<file path="config.mk">
export PLATFORM = asap7
export DESIGN_NAME = imem_loader
export DESIGN_NICKNAME = d
export VERILOG_FILES = /design/src/rtl/imem_loader.sv
export SDC_FILE = /design/constraint.sdc
export NUM_CORES = 1
export LEC_CHECK = 0
export BUFFER_PORTS_ARGS = -buffer_cell BUFx4_ASAP7_75t_R
export CAP_MARGIN = 0
export CORE_MARGIN = 1.2
export CORE_UTILIZATION = 30
export CORNER = WC
export DETAILED_ROUTE_END_ITERATION = 16
export PLACE_DENSITY = 0.46
export SYNTH_ARGS = -nofsm -noshare
export SYNTH_HDL_FRONTEND = slang
export SYNTH_SLANG_ARGS = --single-unit
</file>
<file path="constraint.sdc">
# times in ps, capacitances in fF
create_clock -name clk -period 1390 [get_ports clk]
set_clock_uncertainty 10 [all_clocks]
set_input_delay 69.5 -clock clk [delete_from_list [all_inputs] [get_ports clk]]
set_output_delay 69.5 -clock clk [all_outputs]
set_load 2 [all_outputs]
</file>
<file path="src/rtl/imem_loader.sv">
// Boot loader: assembles a little-endian byte stream into 32-bit words and writes instruction memory.
// Optional checksum byte after the image is enabled with IMEM_LOADER_CHECKSUM_EN.
module imem_loader #(
  parameter int unsigned DEPTH = 256,
  parameter int unsigned CNT_W = 9
) (
  input  logic             clk,
  input  logic             reset,
  input  logic             start,
  input  logic             byte_valid,
  input  logic [7:0]       byte_data,
  output logic             byte_ready,
  output logic             wr_en,
  output logic [31:0]      wr_addr,
  output logic [31:0]      wr_data,
  output logic [CNT_W-1:0] words_loaded,
  output logic             busy,
  output logic             done,
  output logic             error,
  output logic             cpu_hold
);

  typedef enum logic [2:0] {
    StIdle, StHdr0, StHdr1, StData, StWlast, StDone, StErr
`ifdef IMEM_LOADER_CHECKSUM_EN
    , StChk
`endif
  } state_e;

  state_e            state_q, state_d;
  logic [7:0]        n_lo_q;
  logic [15:0]       n_q;
  logic [15:0]       n_hdr;
  logic [1:0]        lane_q;
  logic [23:0]       word_q;
  logic [CNT_W-1:0]  words_q;
  logic              wr_en_q;
  logic [31:0]       wr_addr_q;
  logic [31:0]       wr_data_q;
  logic              accepting;
  logic              xfer;
  logic              last_word;
`ifdef IMEM_LOADER_CHECKSUM_EN
  logic [7:0]        sum_q;
`endif

  always_comb begin
    accepting = 1'b0;
    unique case (state_q)
      StHdr0, StHdr1, StData: accepting = 1'b1;
`ifdef IMEM_LOADER_CHECKSUM_EN
      StChk:                  accepting = 1'b1;
`endif
      default:                accepting = 1'b0;
    endcase
  end

  assign xfer      = byte_valid && accepting;
  assign n_hdr     = {byte_data, n_lo_q};
  // words_q doubles as the index of the word currently being assembled
  assign last_word = (16'(words_q) == (n_q - 16'd1));

  always_comb begin
    state_d  = state_q;
    busy     = 1'b0;
    done     = 1'b0;
    error    = 1'b0;
    cpu_hold = 1'b1;
    unique case (state_q)
      StIdle: begin
        if (start) state_d = StHdr0;
      end
      StHdr0: begin
        busy = 1'b1;
        if (xfer) state_d = StHdr1;
      end
      StHdr1: begin
        busy = 1'b1;
        if (xfer) begin
          if (n_hdr == 16'd0) begin
`ifdef IMEM_LOADER_CHECKSUM_EN
            state_d = StChk;
`else
            state_d = StDone;
`endif
          end else if (n_hdr > 16'(DEPTH)) begin
            state_d = StErr;
          end else begin
            state_d = StData;
          end
        end
      end
      StData: begin
        busy = 1'b1;
        if (xfer && (lane_q == 2'd3) && last_word) begin
`ifdef IMEM_LOADER_CHECKSUM_EN
          state_d = StChk;
`else
          state_d = StWlast;
`endif
        end
      end
      // Final word is being written; stream is closed but the load is not finished yet.
      StWlast: begin
        busy    = 1'b1;
        state_d = StDone;
      end
`ifdef IMEM_LOADER_CHECKSUM_EN
      StChk: begin
        busy = 1'b1;
        if (xfer) state_d = (byte_data == sum_q) ? StDone : StErr;
      end
`endif
      StDone: begin
        done     = 1'b1;
        cpu_hold = 1'b0;
        if (start) state_d = StHdr0;
      end
      StErr: begin
        error = 1'b1;
        if (start) state_d = StHdr0;
      end
      default: state_d = StIdle;
    endcase
  end

  always_ff @(posedge clk or posedge reset) begin
    if (reset) begin
      state_q   <= StIdle;
      n_lo_q    <= 8'd0;
      n_q       <= 16'd0;
      lane_q    <= 2'd0;
      word_q    <= 24'd0;
      words_q   <= '0;
      wr_en_q   <= 1'b0;
      wr_addr_q <= 32'd0;
      wr_data_q <= 32'd0;
`ifdef IMEM_LOADER_CHECKSUM_EN
      sum_q     <= 8'd0;
`endif
    end else begin
      state_q <= state_d;
      wr_en_q <= 1'b0;
      if (state_d == StHdr0 && state_q != StHdr0) begin
        words_q <= '0;
`ifdef IMEM_LOADER_CHECKSUM_EN
        sum_q   <= 8'd0;
`endif
      end
      if (state_q == StHdr0 && xfer) n_lo_q <= byte_data;
      if (state_q == StHdr1 && xfer) begin
        n_q    <= n_hdr;
        lane_q <= 2'd0;
      end
      if (state_q == StData && xfer) begin
        lane_q <= lane_q + 2'd1;
`ifdef IMEM_LOADER_CHECKSUM_EN
        sum_q  <= sum_q + byte_data;
`endif
        unique case (lane_q)
          2'd0: word_q[7:0]   <= byte_data;
          2'd1: word_q[15:8]  <= byte_data;
          2'd2: word_q[23:16] <= byte_data;
          default: begin
            wr_en_q   <= 1'b1;
            wr_data_q <= {byte_data, word_q};
            wr_addr_q <= {{(30-CNT_W){1'b0}}, words_q, 2'b00};
            words_q   <= words_q + CNT_W'(1);
          end
        endcase
      end
    end
  end

  assign byte_ready   = accepting;
  assign wr_en        = wr_en_q;
  assign wr_addr      = wr_addr_q;
  assign wr_data      = wr_data_q;
  assign words_loaded = words_q;

endmodule

</file>
==> results of run 1 <==
[state kept, by name (all words and copies together) (netlist names)]
| register | count |
|---|---|
| wr_data | 32 |
| word_q | 24 |
| n_q | 16 |
| words_loaded | 9 |
| wr_addr | 9 |
| n_lo_q | 8 |
| state_q | 3 |
| lane_q | 2 |
| wr_en | 1 |
[cell usage after synthesis, types with 7 or more instances]
cell type	instances
AND2x2	13
AND3x1	12
AND4x1	7
AO21x1	8
AOI21x1	12
BUFx2	46
DFFASRHQNx1	104
INVx1	64
NAND2x1	96
OA21x2	87
OAI21x1	13
OR2x2	12
OR3x1	11
OR4x1	11
XNOR2x2	9
[per-layer routing]
metal	up-vias	part of all wire	global-route usage
M1	1917	-	-
M6	0	0	0
M2	2951	0.42	0.144
M5	0	0.029	0.0185
M3	259	0.47	0.115
M4	57	0.075	0.0158
M7	-	0	0
[layout make-up]
type | instances | area share
Multi-Input combinational cell | 321 | 0.348
Tap cell | 118 | 0.0370
Sequential cell | 104 | 0.424
Tie cell | 127 | 0.0598
Clock inverter | 5 | 0.00847
Timing Repair Buffer | 72 | 0.0776
Inverter | 66 | 0.0322
Clock buffer | 11 | 0.0129
[power groups by stage]
stage               logic [mW]  registers (mW)  clock network (mW)
floorplan                0.105           0.137                   0
CTS                      0.139           0.140              0.0408
detailed placement       0.138           0.142                   0
global route             0.145           0.142              0.0427
global placement         0.138           0.141                   0
finish                   0.137           0.139              0.0398
[kinds of logic after synthesis]
kind of cell             Yosys count  synth area share
other                              2           0.00111
AO/OA/AOI/OAI                    132             0.180
flip-flops                       104             0.500
adder cells (fa/ha/maj)            1           0.00166
buffers and inverters            118            0.0888
AND/OR/NAND/NOR                  174             0.200
XOR/XNOR                          14            0.0288
[placed cells by master (no fill, tap or decap), drive strengths merged, types with 3 or more instances in the layout]
master | Yosys | routed
AND2 | 13 | 13
AND3 | 12 | 12
AND4 | 8 | 8
AO21 | 10 | 10
AOI21 | 12 | 12
BUF | 52 | 83
DFFASRHQN | 104 | 104
INV | 66 | 70
NAND2 | 96 | 96
NOR2 | 5 | 5
OA21 | 87 | 87
OA211 | 3 | 3
OAI21 | 13 | 13
OR2 | 12 | 12
OR3 | 11 | 11
OR4 | 13 | 13
TIEHI | 1 | 104
TIELO | 1 | 23
XNOR2 | 10 | 10
XOR2 | 4 | 4
[how the worst min path moves through the flow]
| stage | startpoint | end | slack [ps] | cells after the start |
|---|---|---|---|---|
| after floorplan | wr_addr[10]$_DFFE_PP0P_ | wr_addr[10]$_DFFE_PP0P_ | 71 | 1 |
| after global placement | wr_addr[10]$_DFFE_PP0P_ | wr_addr[10]$_DFFE_PP0P_ | 83 | 1 |
| after detailed placement | n_lo_q[4]$_DFFE_PP0P_ | n_q[4]$_DFFE_PP0P_ | 85 | 1 |
| after CTS | reset | wr_data[6]$_DFFE_PP0P_ | 2 | 2 |
| after global routing | byte_data[3] | word_q[19]$_DFFE_PP0P_ | 2 | 2 |
| final | byte_data[3] | word_q[19]$_DFFE_PP0P_ | 10 | 2 |
[what timing repair did]
action / CTS / global route
hold buffers: 0 / 1
endpoints found under the hold margin: 0 / 4
setup endpoints to repair: 0 / 0
==> flow_metrics.tcl, run 1 <==
set metrics [dict create \
    grt_pass1_wl_mm 2.60 \
    die_h_um 18.6 \
    wirelength_m2_um 708 \
    synth-async-reset-ratio 1.00 \
    post-place-ws_ps 593 \
    rows 59 \
    worst-r2r-cell-count 9 \
    finalSetupViolCount 0 \
    cp_slowest_cell "DFFASRHQNx1" \
    arrival_ps 859 \
    p_comb_frac 0.434 \
    clock_latency_ps 99 \
    clock_path_buffers 2 \
    post-route-period-util 0.579 \
    max-cap-violations 0 \
    fp.dieArea_um2 346 \
    hpwlAfterDp_mm 1.18 \
    seqPwrFrac 0.440 \
    hold_path.class "primary input to register" \
    endpoint_kind "register" \
    drt_pass1_iterations 3 \
    holdWs_ps 10.3 \
    crit_path_cell_trace "INVx2 > OR3x1 > OR4x1 > BUFx2 > INVx4 > BUFx2 > AND2x2 > AOI21x1 > OAI21x1" \
    r2r-start "state_q[2]$_DFF_PP0_" \
    placedInstanceArea_um2 90.9 \
    wl_m3_um 795 \
    setup_ws_ps 585 \
    crit_fanout 52 \
    fmaxAchievable_mhz 1240 \
    required_ps 1444 \
    cts_setup_buffers 0 \
    critPathTopFamily "buffers and inverters" \
    cts_tree "done" \
    period_minus_slack_ps 805 \
    p_int_mw 0.206 \
    ys_types 41 \
    core_um2 257 \
    grt_max_degree 55 \
    routed_via_density 6.29 \
    ys_seq_area_frac 0.500 \
    outcome "finished, final reports clean" \
    final_cells 824 \
    worst_pin_slew_ps 262 \
    power.total_mw 0.316 \
    maxSlewHeadroom 0.183 \
    cp-start-kind "register" \
    grt_overflow 0 \
    grt_use_total 0.0597 \
    place.port_buffers 67 \
    drt_iter0_markers 57 \
    cp.buffers_inverters 4 \
    place.gp.congestion 0.519 \
    grt_pass1_vias 4802 \
    synth_top_area_frac 0.500 \
    start_util 0.307 \
    ys_ff_latch 104 \
    m4_length_um 126 \
    multi_input_area_um2 32.3 \
    register_area_um2 39.4 \
    critPathKind "register to register" \
    netlist_area_um2 78.8 \
    finalSetupTns_ps 0 \
    cts_htree_levels 3 \
    switching_share 0.347 \
    cpMostUsedCell "BUFx2" \
    r2r_setup_slack_ps 585 \
    p_sw_mw 0.110 \
    clk_pin_slew_ps 51 \
    p_per_area_nw_per_um2 3400 \
    hold_viol_final 0 \
    synth_flop_cell "DFFASRHQNx1" \
    num_antenna_cells 0 \
    netlist_instances 545 \
    crit_start "state_q[2]$_DFF_PP0_" \
    ys_warn_count 1 \
    num_io_pins 91 \
    place_inst 807 \
    avgSynthCellArea_um2 0.145 \
    p_clk_frac 0.126 \
    critical-path-max-stage-delay_ps 137 \
    grt_setup_unrepaired "no" \
    drt-wirelength-per-cell_um 2.04 \
    drcViolationCount 0 \
    p_leak_nw 865 \
    cts_root_buffer "BUFx4" \
    nets 713 \
    syn2layout_area_growth_pct 17.9 \
    ir_drop_uv 992 \
    endpoint "words_loaded[8]$_DFF_PP0_" \
    clock-sinks 104 \
    fillers 1284 \
    final_area_um2 92.9 \
    cts-buffers-inserted 9 \
    reg2reg_to "words_loaded[8]$_DFF_PP0_" \
    drive_gt1_frac 0.320 \
    synth.area.top_cells "DFFASRHQNx1, OA21x2, NAND2x1, BUFx2, INVx1" \
    vias 5184 \
    die_w_um 18.6 \
    routed_wl_mm 1.68 \
    cts-resized-gates 0 \
    drv_slew 0 \
    final_antenna_net_count 0 \
    utilization 0.361 \
    cp.depth 9 \
    synth_area_leader_cell "DFFASRHQNx1" \
]
Power figures use the tool's default switching activity.
==> run 2: changes to the inputs <==
PLACE_DENSITY = 0.48   (was 0.46)
clock period = 740 ps   (was 1390 ps; I/O delays follow)
==> run 2 against run 1 <==
Final cell count increased by 1.9%. Core utilization is 0.58 points higher. Die area stayed put. Critical path type unchanged. Power grew 88%.
==> flow_metrics.tcl, run 2 (synthesized netlist as in run 1, its figures left out) <==
set metrics [dict create \
    outcome "finished, final reports clean" \
    grt_pass1_wl_mm 2.56 \
    hpwlAfterDp_mm 1.16 \
    layout_common_cells "DFFASRHQNx1, TIEHIx1, NAND2x1" \
    rows 59 \
    top_layer "M5" \
    hold_path.class "primary input to register" \
    crit_fanout 35 \
    fp.dieArea_um2 346 \
    arrival_ps 641 \
    routed_via_density 6.26 \
    grt_overflow 0 \
    die_w_um 18.6 \
    cts-buffers-inserted 9 \
    num_io_pins 91 \
    hold_viol_final 0 \
    cp-start-kind "register" \
    place.gp.congestion 0.536 \
    vias 5255 \
    finalSetupViolCount 0 \
    m4_length_um 109 \
    required_ps 800 \
    max-cap-violations 0 \
    place_inst 809 \
    clock_path_buffers 2 \
    nets 729 \
    final_cells 840 \
    die_h_um 18.6 \
    place.port_buffers 67 \
    grt_setup_unrepaired "no" \
    crit_path_cell_trace "INVx2 > OR3x1 > OR4x1 > INVx4 > BUFx2 > OA21x2" \
    post-route-period-util 0.785 \
    routed_wl_mm 1.65 \
    cp_slowest_cell "DFFASRHQNx1" \
    drive_gt1_frac 0.335 \
    drv_slew 0 \
    critPathKind "register to register" \
    p_leak_nw 886 \
    grt_pass1_vias 4860 \
    fillers 1302 \
    wirelength_m2_um 708 \
    cts_htree_levels 3 \
    drt_iter0_markers 216 \
    period_minus_slack_ps 581 \
    syn2layout_area_growth_pct 19.8 \
    clock_latency_ps 99 \
    ir_drop_uv 1700 \
    grt_use_total 0.0582 \
    wl_m3_um 783 \
    fmaxAchievable_mhz 1720 \
    endpoint_kind "register" \
    num_antenna_cells 0 \
    start_util 0.307 \
    drt-wirelength-per-cell_um 1.96 \
    clock-sinks 104 \
    maxSlewHeadroom 0.265 \
    post-place-ws_ps 167 \
    grt_max_degree 59 \
    core_um2 257 \
    setup_ws_ps 159 \
    drcViolationCount 0 \
    final_antenna_net_count 0 \
    worst-r2r-cell-count 6 \
    clk_pin_slew_ps 47 \
    critical-path-max-stage-delay_ps 134 \
    cts_tree "done" \
    cts_root_buffer "BUFx4" \
    drt_pass1_iterations 4 \
    p_per_area_nw_per_um2 6290 \
    worst_pin_slew_ps 235 \
    largest_reg_flops 32 \
    finalSetupTns_ps 0 \
    min_path_cells 3 \
]
[run 2: power by group]
group / switching [mW] / total (mW) / leakage, nW / internal (mW)
clock network: 0.0457 / 0.0749 / 30.1 / 0.0292
logic: 0.113 / 0.259 / 590 / 0.145
registers: 0.0452 / 0.261 / 266 / 0.215
total: 0.204 / 0.594 / 886 / 0.390
[run 2: timing repair]
item,in CTS,in global routing
hold buffers,10,5
endpoints found under the hold margin,87,12
setup buffers,0,0
gates resized for setup,0,0
[run 2: area by class of cell]
class | count | area, um2 | area share
Clock buffer | 12 | 1.37 | 0.0145
Tap cell | 118 | 3.44 | 0.0364
Inverter | 66 | 2.99 | 0.0317
Tie cell | 127 | 5.55 | 0.0588
Multi-Input combinational cell | 321 | 32.3 | 0.342
Clock inverter | 4 | 0.831 | 0.00880
Timing Repair Buffer | 88 | 8.49 | 0.0899
Sequential cell | 104 | 39.4 | 0.417
[run 2: layer usage]
layer  track usage  vias up
M4          0.0163       65
M6               0        0
M1               -     1949
M5          0.0161        0
M2           0.141     3001
M7               0        -
M3           0.113      240
[run 2: critical path, delay by kind of cell, from the launching register on]
kind	cells	cell delay (ps)
compound gates	1	50
buf+inv	3	205
flops	1	134
simple gates	2	148
[run 2: path summary, 6_finish.rpt]
kind | startpoint | end | slack (ps)
max in group asynchronous | reset | wr_data[16]$_DFFE_PP0P_ | 495
hold / removal | byte_data[6] | word_q[22]$_DFFE_PP0P_ | 8
setup reg to reg | state_q[2]$_DFF_PP0_ | wr_addr[8]$_DFFE_PP0P_ | 159
min in group asynchronous | reset | n_q[9]$_DFFE_PP0P_ | 26
hold reg to reg | wr_addr[10]$_DFFE_PP0P_ | wr_addr[10]$_DFFE_PP0P_ | 74
setup / recovery | state_q[2]$_DFF_PP0_ | wr_addr[8]$_DFFE_PP0P_ | 159
[run 2: per-stage QoR]
stage	utilization	instance area [um2]	hold slack (ps)	power [mW]
3_5_place_dp	0.354	91.1	76.2	0.525
2_1_floorplan	-	84.3	41.8	0.453
4_1_cts	0.366	94.1	1.21	0.600
5_1_grt	0.367	94.4	0.291	0.620
3_3_place_gp	0.354	91.1	77.1	0.524
6_report	0.367	94.4	8.09	0.594
